[src/rtl/gerador_clock_sap_if.sv]
// Operator/SAP-side signal bundle of the SAP-1 clock front end.
// master drives the raw inputs; slave is the clock generator itself.
interface gerador_clock_sap_if #(
    parameter int CNT_W = 8
);
    logic             key0_n;
    logic             prog_run;
    logic             selecao_manual_auto;
    logic             hlt_sig;
    logic             pulso_sap;
    logic             clock_auto;
    logic             key0_limpo;
    logic [1:0]       estado;
    logic [CNT_W-1:0] ciclos;

    modport master (
        output key0_n, prog_run, selecao_manual_auto, hlt_sig,
        input  pulso_sap, clock_auto, key0_limpo, estado, ciclos
    );

    modport slave (
        input  key0_n, prog_run, selecao_manual_auto, hlt_sig,
        output pulso_sap, clock_auto, key0_limpo, estado, ciclos
    );
endinterface

[src/rtl/gerador_clock_sap.sv]
// SAP-1 clock front end: input sync/debounce, run/halt FSM, auto divider
// and single-cycle step pulse generation, all in the clock_fpga domain.
//
// state  | meaning
// PARADO | stopped, waiting for the run switch
// AUTO   | free running, one step per clock_auto period
// MANUAL | one step per debounced key press
// HALT   | stopped by HLT, sticky until run switch goes low
module gerador_clock_sap #(
    parameter int DIV_HALF        = 25000000,
    parameter int DEBOUNCE_CYCLES = 1000000,
    parameter int CNT_W           = 8
) (
    input logic                clock_fpga,
    input logic                reset,
    gerador_clock_sap_if.slave sap
);
    localparam int DIV_W = $clog2(DIV_HALF);
    localparam int DEB_W = $clog2(DEBOUNCE_CYCLES);
    localparam logic [DIV_W-1:0] DIV_MAX = DIV_W'(DIV_HALF - 1);
    localparam logic [DEB_W-1:0] DEB_MAX = DEB_W'(DEBOUNCE_CYCLES - 1);

    typedef enum logic [1:0] {
        PARADO = 2'b00,
        AUTO   = 2'b01,
        MANUAL = 2'b10,
        HALT   = 2'b11
    } estado_t;

    estado_t          state_q, state_d;
    logic [1:0]       key_sync_q, run_sync_q, sel_sync_q;
    logic [DEB_W-1:0] deb_cnt_q, deb_cnt_d;
    logic             key_limpo_q, key_limpo_d;
    logic             key_limpo_ant_q;
    logic [DIV_W-1:0] div_q, div_d;
    logic             clock_auto_q, clock_auto_d;
    logic             pulso_q, pulso_d;
    logic [CNT_W-1:0] ciclos_q, ciclos_d;

    logic key_s, run_s, sel_s;
    logic em_auto, em_manual;

    assign key_s = ~key_sync_q[1];
    assign run_s = run_sync_q[1];
    assign sel_s = sel_sync_q[1];

    // Debounce: the stable level only follows after DEBOUNCE_CYCLES disagreeing edges in a row.
    always_comb begin
        deb_cnt_d   = '0;
        key_limpo_d = key_limpo_q;
        if (key_s != key_limpo_q) begin
            if (deb_cnt_q == DEB_MAX) begin
                key_limpo_d = key_s;
            end else begin
                deb_cnt_d = deb_cnt_q + DEB_W'(1);
            end
        end
    end

    always_comb begin
        state_d = state_q;
        case (state_q)
            PARADO: begin
                if (run_s) begin
                    state_d = sel_s ? AUTO : MANUAL;
                end
            end
            AUTO, MANUAL: begin
                if (sap.hlt_sig) begin
                    state_d = HALT;
                end else if (!run_s) begin
                    state_d = PARADO;
                end else begin
                    state_d = sel_s ? AUTO : MANUAL;
                end
            end
            HALT: begin
                if (!run_s) begin
                    state_d = PARADO;
                end
            end
            default: state_d = PARADO;
        endcase
    end

    // Stepping requires staying in the mode across the edge: the entry edge
    // restarts the divider and the edge leaving (e.g. into HALT) emits nothing.
    assign em_auto   = (state_q == AUTO)   && (state_d == AUTO);
    assign em_manual = (state_q == MANUAL) && (state_d == MANUAL);

    always_comb begin
        div_d        = '0;
        clock_auto_d = 1'b0;
        pulso_d      = 1'b0;
        if (em_auto) begin
            if (div_q == DIV_MAX) begin
                clock_auto_d = ~clock_auto_q;
                pulso_d      = ~clock_auto_q;
            end else begin
                div_d        = div_q + DIV_W'(1);
                clock_auto_d = clock_auto_q;
            end
        end else if (em_manual) begin
            pulso_d = key_limpo_q & ~key_limpo_ant_q;
        end
    end

    always_comb begin
        ciclos_d = ciclos_q;
        if ((state_q == PARADO) && (state_d != PARADO)) begin
            ciclos_d = '0;
        end else if (pulso_d) begin
            ciclos_d = ciclos_q + CNT_W'(1);
        end
    end

    always_ff @(posedge clock_fpga) begin
        if (reset) begin
            key_sync_q      <= 2'b11;
            run_sync_q      <= 2'b00;
            sel_sync_q      <= 2'b00;
            deb_cnt_q       <= '0;
            key_limpo_q     <= 1'b0;
            key_limpo_ant_q <= 1'b0;
            state_q         <= PARADO;
            div_q           <= '0;
            clock_auto_q    <= 1'b0;
            pulso_q         <= 1'b0;
            ciclos_q        <= '0;
        end else begin
            key_sync_q      <= {key_sync_q[0], sap.key0_n};
            run_sync_q      <= {run_sync_q[0], sap.prog_run};
            sel_sync_q      <= {sel_sync_q[0], sap.selecao_manual_auto};
            deb_cnt_q       <= deb_cnt_d;
            key_limpo_q     <= key_limpo_d;
            key_limpo_ant_q <= key_limpo_q;
            state_q         <= state_d;
            div_q           <= div_d;
            clock_auto_q    <= clock_auto_d;
            pulso_q         <= pulso_d;
            ciclos_q        <= ciclos_d;
        end
    end

    assign sap.pulso_sap  = pulso_q;
    assign sap.clock_auto = clock_auto_q;
    assign sap.key0_limpo = key_limpo_q;
    assign sap.estado     = state_q;
    assign sap.ciclos     = ciclos_q;
endmodule

[src/flat_wrapper.sv]
// flat-port wrapper written by rule: the top's interface ports become plain ports
module gerador_clock_sap_flat 
#(
    parameter int DIV_HALF        = 25000000,
    parameter int DEBOUNCE_CYCLES = 1000000,
    parameter int CNT_W           = 8
)
  (clock_fpga, reset, sap_key0_n, sap_prog_run, sap_selecao_manual_auto, sap_hlt_sig, sap_pulso_sap, sap_clock_auto, sap_key0_limpo, sap_estado, sap_ciclos);
  gerador_clock_sap_if #(.CNT_W(CNT_W)) sap_i ();
  input logic clock_fpga;
  input logic reset;
  input wire logic [$bits(sap_i.key0_n)-1:0] sap_key0_n;
  input wire logic [$bits(sap_i.prog_run)-1:0] sap_prog_run;
  input wire logic [$bits(sap_i.selecao_manual_auto)-1:0] sap_selecao_manual_auto;
  input wire logic [$bits(sap_i.hlt_sig)-1:0] sap_hlt_sig;
  output wire logic [$bits(sap_i.pulso_sap)-1:0] sap_pulso_sap;
  output wire logic [$bits(sap_i.clock_auto)-1:0] sap_clock_auto;
  output wire logic [$bits(sap_i.key0_limpo)-1:0] sap_key0_limpo;
  output wire logic [$bits(sap_i.estado)-1:0] sap_estado;
  output wire logic [$bits(sap_i.ciclos)-1:0] sap_ciclos;
  assign sap_i.key0_n = sap_key0_n;
  assign sap_i.prog_run = sap_prog_run;
  assign sap_i.selecao_manual_auto = sap_selecao_manual_auto;
  assign sap_i.hlt_sig = sap_hlt_sig;
  assign sap_pulso_sap = sap_i.pulso_sap;
  assign sap_clock_auto = sap_i.clock_auto;
  assign sap_key0_limpo = sap_i.key0_limpo;
  assign sap_estado = sap_i.estado;
  assign sap_ciclos = sap_i.ciclos;
  gerador_clock_sap #(.DIV_HALF(DIV_HALF), .DEBOUNCE_CYCLES(DEBOUNCE_CYCLES), .CNT_W(CNT_W)) u_core (.clock_fpga(clock_fpga), .reset(reset), .sap(sap_i));
endmodule
[config.mk]
export PLATFORM = asap7
export DESIGN_NAME = gerador_clock_sap_flat
export DESIGN_NICKNAME = d
export VERILOG_FILES = /design/src/rtl/gerador_clock_sap_if.sv /design/src/rtl/gerador_clock_sap.sv /design/src/flat_wrapper.sv
export SDC_FILE = /design/constraint.sdc
export NUM_CORES = 1
export LEC_CHECK = 0
export BUFFER_PORTS_ARGS = -buffer_cell BUFx2_ASAP7_75t_R
export CAP_MARGIN = 20
export CELL_PAD_IN_SITES_DETAIL_PLACEMENT = 1
export CELL_PAD_IN_SITES_GLOBAL_PLACEMENT = 1
export CORE_ASPECT_RATIO = 2
export CORE_MARGIN = 0.5
export CORE_UTILIZATION = 44
export CORNER = BC
export DETAILED_ROUTE_END_ITERATION = 10
export PLACE_DENSITY = 0.8
export SLEW_MARGIN = 30
export SYNTH_ARGS = -nofsm -noshare
export SYNTH_HDL_FRONTEND = slang
export SYNTH_SLANG_ARGS = --single-unit
export TNS_END_PERCENT = 100
[constraint.sdc]
# times in ps, capacitances in fF
create_clock -name clock_fpga -period 235 [get_ports clock_fpga]
set_input_delay 35.25 -clock clock_fpga [delete_from_list [all_inputs] [get_ports clock_fpga]]
set_output_delay 35.25 -clock clock_fpga [all_outputs]
set_load 0.5 [all_outputs]
==> qor.txt, run 1 <==
die width -> 7.85 µm
via/cell ratio -> 5.73
cell-internal power -> 649 µW
Setup Total Neg Slack -> 0 ps
Rel. slew slack -> 0.831
critical path launch point -> u_core.div_q[4]
status -> completed
critical path peak fanout -> 7
share of cells above drive strength 1 -> 0.365
drt first pass iters -> 3
H-tree depth -> 3
Clk pin slew, worst setup/hold paths -> 17 ps
register area share after synthesis -> 0.460
Synthesized Nets -> 304
Simple-Gate Fraction of Synth Area -> 0.346
Sequential Power Share -> 0.506
post-synth cell types -> 30
antenna-violating nets left -> 0
# rows -> 50
Pleak -> 0.0330 µW
clock period minus worst slack -> 228 ps
GRT Residual Overflow -> 0
main combinational cell family by area after synthesis -> simple AND/OR/NAND/NOR gates
total CTS buffers -> 9
Finished Core Util -> 0.544
area delta synth->final -> 21.2%
Final Hold Viols -> 0
largest net degree at the start of global routing -> 18
Initial Utilization -> 0.449
port bufs -> 18
VDD IR max -> 3.53 mV
Syn Area/Cell -> 0.138 µm²
die height -> 14.7 µm
Clk Latency, worst-skew pair -> 47 ps
Antenna diodes -> 0
RD Place Congestion -> 0.503
CP Capture Point -> u_core.div_q[24]
CP Capture Type -> register
clock power share -> 0.469
r2r endpoint -> u_core.div_q[24]
worst endpoint data arrival time -> 273 ps
Cell Pwr Density -> 16,600 nW/µm²
Final Max Tran Viols -> 0
FF-to-FF Start -> u_core.div_q[4]
CTS sink cnt -> 65
Final Power -> 830 µW
CTS tree -> built
# setup viols final -> 0
final wirelength -> 755 µm
Compound-Gate Fraction of Synth Area -> 0.0859
Synth Register Bits -> 65
Ys Warns -> 1
worst min path class -> input pin to register
commonest cells after routing, fill and taps aside -> 65 x DFFHQNx1, 35 x AND3x1, 31 x BUFx3
Overall Global Routing Usage -> 0.0915
clk root buf -> BUFx4
fmax -> 4390 MHz
nets@finish -> 360
commonest non-fill, non-tap cell in the layout -> DFFHQNx1
wire length per cell -> 1.64 µm
clk buf depth -> 2
post-CTS setup buffers -> 0
reg2reg setup slack -> 7 ps
worst path required time -> 280 ps
first-pass GRT wire length -> 1280 µm
Final WS setup -> 6.99 ps
Final Skew -> 3.26 ps
worst slew pin tran -> 54.2 ps
Setup WS pre-CTS -> 3.70 ps
Hold Path Origin -> reset
xor-xnor portion of the synthesized cell area -> 0.0672
Top Ports -> 19
Design Area, Final -> 50.0 µm²
RSZ-0062 raised after global routing -> false
synthesized-area fraction occupied by adder cells -> 0
Vias -> 2,632
Startpoint Class -> register
switching share of power -> 0.218
fin crit share -> 0.970
vias in the first global route -> 2,867
Placed Area -> 47.6 µm²
reg2reg path depth -> 6
cell area after synthesis -> 41.2 µm²
Total Die Area -> 115 µm²
crit path kind -> register to register
sw power -> 181 µW
Final HPWL DP -> 591 µm
max_cap viols -> 0
Core Region -> 91.9 µm²
DR DRC count -> 0
Combinational Power Share -> 0.025
Iteration-0 DRC Markers -> 13
Synth Instances -> 298
power groups by stage:
stage	clock network (µW)	logic, µW	registers, µW
after global placement	0	19.7	435
final	389	20.9	420
after floorplan	0	12.3	436
after CTS	393	21.2	420
after global routing	403	22.0	420
after detailed placement	0	19.9	436
worst min path at each step:
stage               cells past startpoint  slack, ps                   end
floorplan                               1         30  u_core.key_sync_q[1]
global placement                        1         31  u_core.key_sync_q[1]
detailed placement                      1         31  u_core.key_sync_q[1]
CTS                                     2          5  u_core.sap.pulso_sap
global route                            2          6  u_core.sap.pulso_sap
finish                                  2          6  u_core.sap.pulso_sap
cell type report:
class,instances,area [µm²]
fill,652,41.8
multi-input combinational,203,20.6
sequential,65,19.0
timing repair buffer,53,4.39
tap,100,2.92
clock buffer,12,1.87
inverter,22,0.962
clock inverter,4,0.350
synthesized netlist by cell type (all sizes together):
master	instances	area [µm²]
DFFHQN	65	19.0
AND3	36	3.16
NAND2	30	2.62
OR3	23	2.08
INV	22	0.962
AND2	17	1.55
OAI21	16	1.87
OR2	16	1.46
OR4	13	1.33
NOR2	9	0.787
XNOR2	9	1.49
BUF	8	0.758
XOR2	8	1.28
OA211	7	0.816
OR5	7	0.831
AO21	3	0.262
OA21	3	0.306
AND4	2	0.204
AND5	2	0.233
AOI211	1	0.175
AOI21	1	0.117
state kept, by name (all words and copies together), names as in the netlist:
signal                  cells
u_core.sap.key0_limpo       1
u_core.sap.ciclos           8
u_core.key_sync_q           2
u_core.div_q               25
u_core.sel_sync_q           2
u_core.sap.pulso_sap        1
u_core.key_limpo_ant_q      1
u_core.run_sync_q           2
u_core.deb_cnt_q           20
u_core.sap.estado           2
u_core.sap.clock_auto       1
logic make-up (layout without fill, tap and decap cells):
family,Yosys count,after routing
buffers and inverters,30,91
AOI/OAI and AO/OA,31,31
xor gates and xnor gates,17,17
DFF,65,65
and+or+nand+nor,155,155
routing by layer:
metal | part of all wire | GRT usage | wire length (µm)
M5 | 0.026 | 0.0354 | 20
M4 | 0.034 | 0.0241 | 26
M7 | 0 | 0 | 0
M2 | 0.31 | 0.154 | 237
M3 | 0.62 | 0.223 | 471
M6 | 0 | 0 | 0
what timing repair did:
action / CTS / global route
hold buffers: 3 / 0
endpoints found under the hold margin: 3 / 0
endpoints found under the setup margin: 0 / 0
resized for setup: 0 / 0
worst max-delay path, stage by stage (launching register included):
cell and delay, ps:
DFFHQNx1 41, OR5x2 43, OR4x1 42, OR3x2 31, OR4x1 34, XNOR2x1 19
AND2x4 14
through the flow:
stage | hold slack, ps | cells
after floorplan | 30.4 | 298
after global placement | 31.2 | 440
after detailed placement | 30.9 | 440
after CTS | 5.05 | 459
after global routing | 5.81 | 459
final | 5.93 | 459
No activity file was read; power rests on OpenSTA's default activity.
==> inputs of run 2 (changes only) <==
--- a/config.mk
+++ b/config.mk
@@ -14,7 +14,8 @@
 export CORE_UTILIZATION = 44
 export CORNER = BC
 export DETAILED_ROUTE_END_ITERATION = 10
-export PLACE_DENSITY = 0.8
+export PLACE_DENSITY_LB_ADDON = 0.1
+export SETUP_SLACK_MARGIN = 50.0
 export SLEW_MARGIN = 30
 export SYNTH_ARGS = -nofsm -noshare
 export SYNTH_HDL_FRONTEND = slang
==> qor.txt, run 2 (synthesis gave the netlist of run 1 again) <==
Overall Global Routing Usage -> 0.0874 (-0.00406)
Core Region -> 91.9 µm² (unchanged)
nets@finish -> 392 (+8.9%)
crit path kind -> register to register
Pleak -> 0.0393 µW (+19%)
area of all sequential standard cells -> 19.0 µm² (unchanged)
multi-input logic area -> 21.1 µm² (+2.3%)
CTS tree -> built
drt first pass iters -> 3 (unchanged)
worst endpoint data arrival time -> 262 ps (-10 ps)
max_cap viols -> 0 (unchanged)
Sequential Power Share -> 0.557 (+0.051)
DR DRC count -> 0 (unchanged)
via/cell ratio -> 5.62 (-1.9%)
Design Area, Final -> 53.3 µm² (+6.6%)
vias in the first global route -> 2,870 (+0.10%)
CP Capture Type -> register
status -> completed
H-tree depth -> 3 (unchanged)
area delta synth->final -> 29.3%
critical path peak fanout -> 7 (unchanged)
# rows -> 50 (unchanged)
RSZ-0062 raised after global routing -> true
clock power share -> 0.417 (-0.052)
total CTS buffers -> 9 (unchanged)
final wirelength -> 779 µm (+3.2%)
sw power -> 169 µW (-6.5%)
hold slack final -> 3.04 ps (-2.89 ps)
Total Die Area -> 115 µm² (unchanged)
clock period minus worst slack -> 220 ps (-7.77 ps)
Final Max Tran Viols -> 0 (unchanged)
fillers -> 680 (+4.3%)
commonest non-fill, non-tap cell in the layout -> DFFHQNx1
VDD IR max -> 2.72 mV (-23%)
Setup Total Neg Slack -> 0 ps (unchanged)
Rel. slew slack -> 0.868 (+0.0372)
Placed Area -> 47.6 µm² (unchanged)
wire length per cell -> 1.59 µm (-3.5%)
Startpoint Class -> register
max FFs per register -> 25 (unchanged)
cell-internal power -> 586 µW (-9.6%)
GRT Residual Overflow -> 0 (unchanged)
antenna-violating nets left -> 0 (unchanged)
Combinational Power Share -> 0.026 (about the same)
# setup viols final -> 0 (unchanged)
commonest cells after routing, fill and taps aside -> 65 x DFFHQNx1, 55 x BUFx3, 35 x AND3x1
Iteration-0 DRC Markers -> 31 (+18)
die height -> 14.7 µm (unchanged)
Top Ports -> 19 (unchanged)
post-route insts no fill -> 491 (+7.0%)
fin crit share -> 0.937 (-0.0331)
clk buf depth -> 2 (unchanged)
die width -> 7.85 µm (unchanged)
Placed Cells -> 440 (unchanged)
RD Place Congestion -> 0.515 (+2.5%)
Final Hold Viols -> 0 (unchanged)
port bufs -> 18 (unchanged)
Final Power -> 756 µW (-9.0%)
Vias -> 2,761 (+4.9%)
Final Skew -> 2.77 ps (-0.487 ps)
Initial Utilization -> 0.449 (unchanged)
Cell Pwr Density -> 14,200 nW/µm² (-15%)
switching share of power -> 0.224 (+0.00597)
worst min path class -> input pin to register
Final HPWL DP -> 552 µm (-6.6%)
fmax -> 4540 MHz (+3.5%)
CTS sink cnt -> 65 (unchanged)
worst slew pin tran -> 42.3 ps (-11.9 ps)
largest net degree at the start of global routing -> 14 (-4)
Reg with most FFs -> u_core.div_q
Clk Latency, worst-skew pair -> 46 ps (-2 ps)
share of cells above drive strength 1 -> 0.435 (+0.0699)
worst path required time -> 277 ps (-2 ps)
Clk pin slew, worst setup/hold paths -> 16 ps (about the same)
first-pass GRT wire length -> 1230 µm (-3.5%)
Antenna diodes -> 0 (unchanged)
clk root buf -> BUFx4
==> run 2: metal layers <==
metal  routed length (µm)  up-vias  global-route usage
M1                      -     1194                   -
M2                    255     1502               0.149
M5                     23        0              0.0405
M7                      0        -                   0
M3                    484       41               0.211
M4                     15       24              0.0173
M6                      0        0                   0
==> run 2: path summary, 6_finish.rpt <==
path / startpoint / to / slack [ps] / depth (start not counted)
hold reg to reg: u_core.key_sync_q[0] / u_core.key_sync_q[1] / 30 / 1
setup reg to reg: u_core.div_q[3] / u_core.div_q[24] / 15 / 6
setup / recovery: u_core.div_q[3] / u_core.div_q[24] / 15 / 6
hold / removal: sap_key0_n / u_core.key_sync_q[0] / 3 / 2
==> run 2: power by group through the flow <==
stage | combinational (µW) | clock [µW] | sequential (µW)
finish | 19.5 | 315 | 421
global route | 20.5 | 331 | 421
CTS | 19.8 | 321 | 421
detailed placement | 18.9 | 0 | 436
global placement | 18.8 | 0 | 436
floorplan | 12.8 | 0 | 436
==> run 2: worst max-delay path: stages (launching register included) <==
cell and delay, ps:
DFFHQNx1 39, OR5x2 44, OR4x2 40, OR3x2 28, OR4x1 31, XNOR2x1 18
AND2x4 14
==> run 2: cell type report <==
class / count / share of cell area
Multi-Input combinational cell: 203 / 0.395
Sequential cell: 65 / 0.355
Clock inverter: 3 / 0.00465
Timing Repair Buffer: 85 / 0.144
Tap cell: 100 / 0.0547
Clock buffer: 13 / 0.0282
Inverter: 22 / 0.0180
==> run 2: per-stage QoR <==
step | util | setup WS, ps
final | 0.581 | 14.8
after global routing | 0.581 | 11.1
after CTS | 0.557 | 14.2
after detailed placement | 0.518 | 3.52
after global placement | 0.518 | 5.78
after floorplan | - | 0.909
==> run 2: what timing repair did <==
item,4_1_cts,5_1_grt
gates cloned,0,1
hold buffers,2,0
setup endpoints to repair,52,52
pin swaps,16,25
endpoints found under the hold margin,2,0
gates resized for setup,7,15
setup buffers,16,16
==> inputs of run 3 (changes only) <==
--- a/config.mk
+++ b/config.mk
@@ -7,14 +7,12 @@
 export LEC_CHECK = 0
 export BUFFER_PORTS_ARGS = -buffer_cell BUFx2_ASAP7_75t_R
 export CAP_MARGIN = 20
-export CELL_PAD_IN_SITES_DETAIL_PLACEMENT = 1
-export CELL_PAD_IN_SITES_GLOBAL_PLACEMENT = 1
 export CORE_ASPECT_RATIO = 2
 export CORE_MARGIN = 0.5
-export CORE_UTILIZATION = 44
+export CORE_UTILIZATION = 47
 export CORNER = BC
 export DETAILED_ROUTE_END_ITERATION = 10
-export PLACE_DENSITY_LB_ADDON = 0.1
+export PLACE_DENSITY = 0.69
 export SETUP_SLACK_MARGIN = 50.0
 export SLEW_MARGIN = 30
 export SYNTH_ARGS = -nofsm -noshare
==> qor.txt, run 3 (synthesis gave the netlist of run 1 again) <==
Total Die Area -> 109 µm² (-5.8%)
clk root buf -> BUFx4
antenna-violating nets left -> 0 (unchanged)
clk buf depth -> 2 (unchanged)
Core Region -> 84.7 µm² (-7.8%)
Final Hold Viols -> 0 (unchanged)
fillers -> 438 (-36%)
Finished Core Util -> 0.630 (+0.0497)
CP peak stage delay -> 46 ps (+2 ps)
Pleak -> 0.0395 µW (+0.68%)
total CTS buffers -> 9 (unchanged)
Final Skew -> 3.20 ps (+0.425 ps)
wire length per cell -> 1.46 µm (-8.1%)
worst endpoint data arrival time -> 263 ps (about the same)
clock period minus worst slack -> 218 ps (-1.86 ps)
Placed Area -> 47.5 µm² (-0.25%)
max FFs per register -> 25 (unchanged)
commonest non-fill, non-tap cell in the layout -> DFFHQNx1
worst path cell trace -> OR5x2 -> OR4x2 -> OR3x2 -> OR4x1 -> XNOR2x1 -> AND2x4
Vias -> 2,817 (+2.0%)
fin crit share -> 0.929 (-0.00792)
status -> completed
GRT Residual Overflow -> 0 (unchanged)
Rel. slew slack -> 0.874 (+0.00620)
Design Area, Final -> 53.4 µm² (about the same)
Cell Pwr Density -> 15,000 nW/µm² (+5.6%)
Slowest cell on crit path -> OR5x2
max_cap viols -> 0 (unchanged)
Initial Utilization -> 0.487 (+0.0380)
crit path kind -> register to register
vias in the first global route -> 2,764 (-3.7%)
largest net degree at the start of global routing -> 13 (-1)
worst min path class -> input pin to register
Placed Cells -> 436 (-0.91%)
# setup viols final -> 0 (unchanged)
Final WS setup -> 16.6 ps (+1.86 ps)
Iteration-0 DRC Markers -> 60 (+94%)
kind of cell adding the most delay to the critical path -> simple AND/OR/NAND/NOR gates
Final Max Tran Viols -> 0 (unchanged)
die height -> 14.2 µm (-3.0%)
Clk pin slew, worst setup/hold paths -> 16 ps (about the same)
RD Place Congestion -> 0.517 (+0.21%)
fmax -> 4580 MHz (+0.85%)
Reg with most FFs -> u_core.div_q
H-tree depth -> 3 (unchanged)
VDD IR max -> 3.93 mV (+44%)
first-pass GRT wire length -> 1170 µm (-5.3%)
Setup WS pre-CTS -> 1.66 ps (-1.86 ps)
multi-input logic area -> 21.0 µm² (about the same)
Setup Total Neg Slack -> 0 ps (unchanged)
Clk Latency, worst-skew pair -> 46 ps (about the same)
CTS sink cnt -> 65 (unchanged)
Top Ports -> 19 (unchanged)
Overall Global Routing Usage -> 0.0865 (-0.000916)
Antenna diodes -> 0 (unchanged)
critical path peak fanout -> 6 (-1)
CP Capture Type -> register
die width -> 7.62 µm (-2.8%)
share of cells above drive strength 1 -> 0.429 (-0.00548)
post-route insts no fill -> 485 (-1.2%)
Startpoint Class -> register
final wirelength -> 707 µm (-9.2%)
commonest cells after routing, fill and taps aside -> 65 x DFFHQNx1, 51 x BUFx3, 35 x AND3x1
worst path required time -> 280 ps (+2 ps)
area delta synth->final -> 29.4% (about the same)
DR DRC count -> 0 (unchanged)
worst slew pin tran -> 40.3 ps (-1.98 ps)
RSZ-0062 raised after global routing -> true
worst path bufs/invs -> 0 (unchanged)
Final HPWL DP -> 517 µm (-6.5%)
# rows -> 48 (-4.0%)
via/cell ratio -> 5.81 (+3.3%)
CTS tree -> built
nets@finish -> 390 (-0.51%)
port bufs -> 18 (unchanged)
area of all sequential standard cells -> 19.0 µm² (unchanged)
drt first pass iters -> 3 (unchanged)
==> run 3: cell count changes in the layout (fill, tap and decap cells not counted), moves of 2 or more <==
cell    delta
BUFx4f     -2
BUFx3      -4
BUFx6f     +2
BUFx12     +2
==> run 3: worst paths after layout <==
check,depth (start not counted),slack [ps],from,endpoint
worst max-delay path,6,17,u_core.div_q[4],u_core.div_q[24]
worst min-delay path,2,7,reset,u_core.sap.pulso_sap
worst max register to register,6,17,u_core.div_q[4],u_core.div_q[24]
worst min register to register,1,31,u_core.key_sync_q[0],u_core.key_sync_q[1]
==> run 3: power breakdown <==
part           leakage [µW]  switching (µW)  internal (µW)  total [µW]
combinational        0.0272            10.0           9.94        20.0
sequential           0.0106            1.96            418         420
clock               0.00167             156            202         358
total                0.0395             168            631         799
==> run 3: routing by layer <==
metal  vias up  global-route usage  wire [µm]  share of wire
M5           0              0.0391         20          0.028
M6           0                   0          0              0
M4          18              0.0224         29          0.041
M2        1532               0.149        235           0.33
M7           -                   0          0              0
M3          79               0.205        421           0.60
M1        1188                   -          -              -
==> run 3: layout make-up <==
cell class                      count  share of cell area
Clock buffer                       14              0.0347
Clock inverter                      2             0.00328
Inverter                           22              0.0180
Multi-Input combinational cell    203               0.394
Sequential cell                    65               0.355
Tap cell                           96              0.0524
Timing Repair Buffer               83               0.142
==> run 3: worst reg2reg max path, stage delays in order (launching register included) <==
cell	delay (ps)
DFFHQNx1	40
OR5x2	46
OR4x2	40
OR3x2	30
OR4x1	30
XNOR2x1	19
AND2x4	14
==> run 3: what timing repair did <==
item | 4_1_cts | 5_1_grt
setup buffers | 18 | 12
pin swaps | 24 | 23
setup endpoints to repair | 52 | 53
hold buffers | 2 | 1
endpoints found under the hold margin | 2 | 1
gates resized for setup | 15 | 9
==> run 3: per-stage QoR <==
step	hold slack, ps	power [µW]
2_1_floorplan	30.4	449
3_3_place_gp	31.3	454
3_5_place_dp	30.9	454
4_1_cts	1.12	801
5_1_grt	4.96	813
6_report	6.64	799
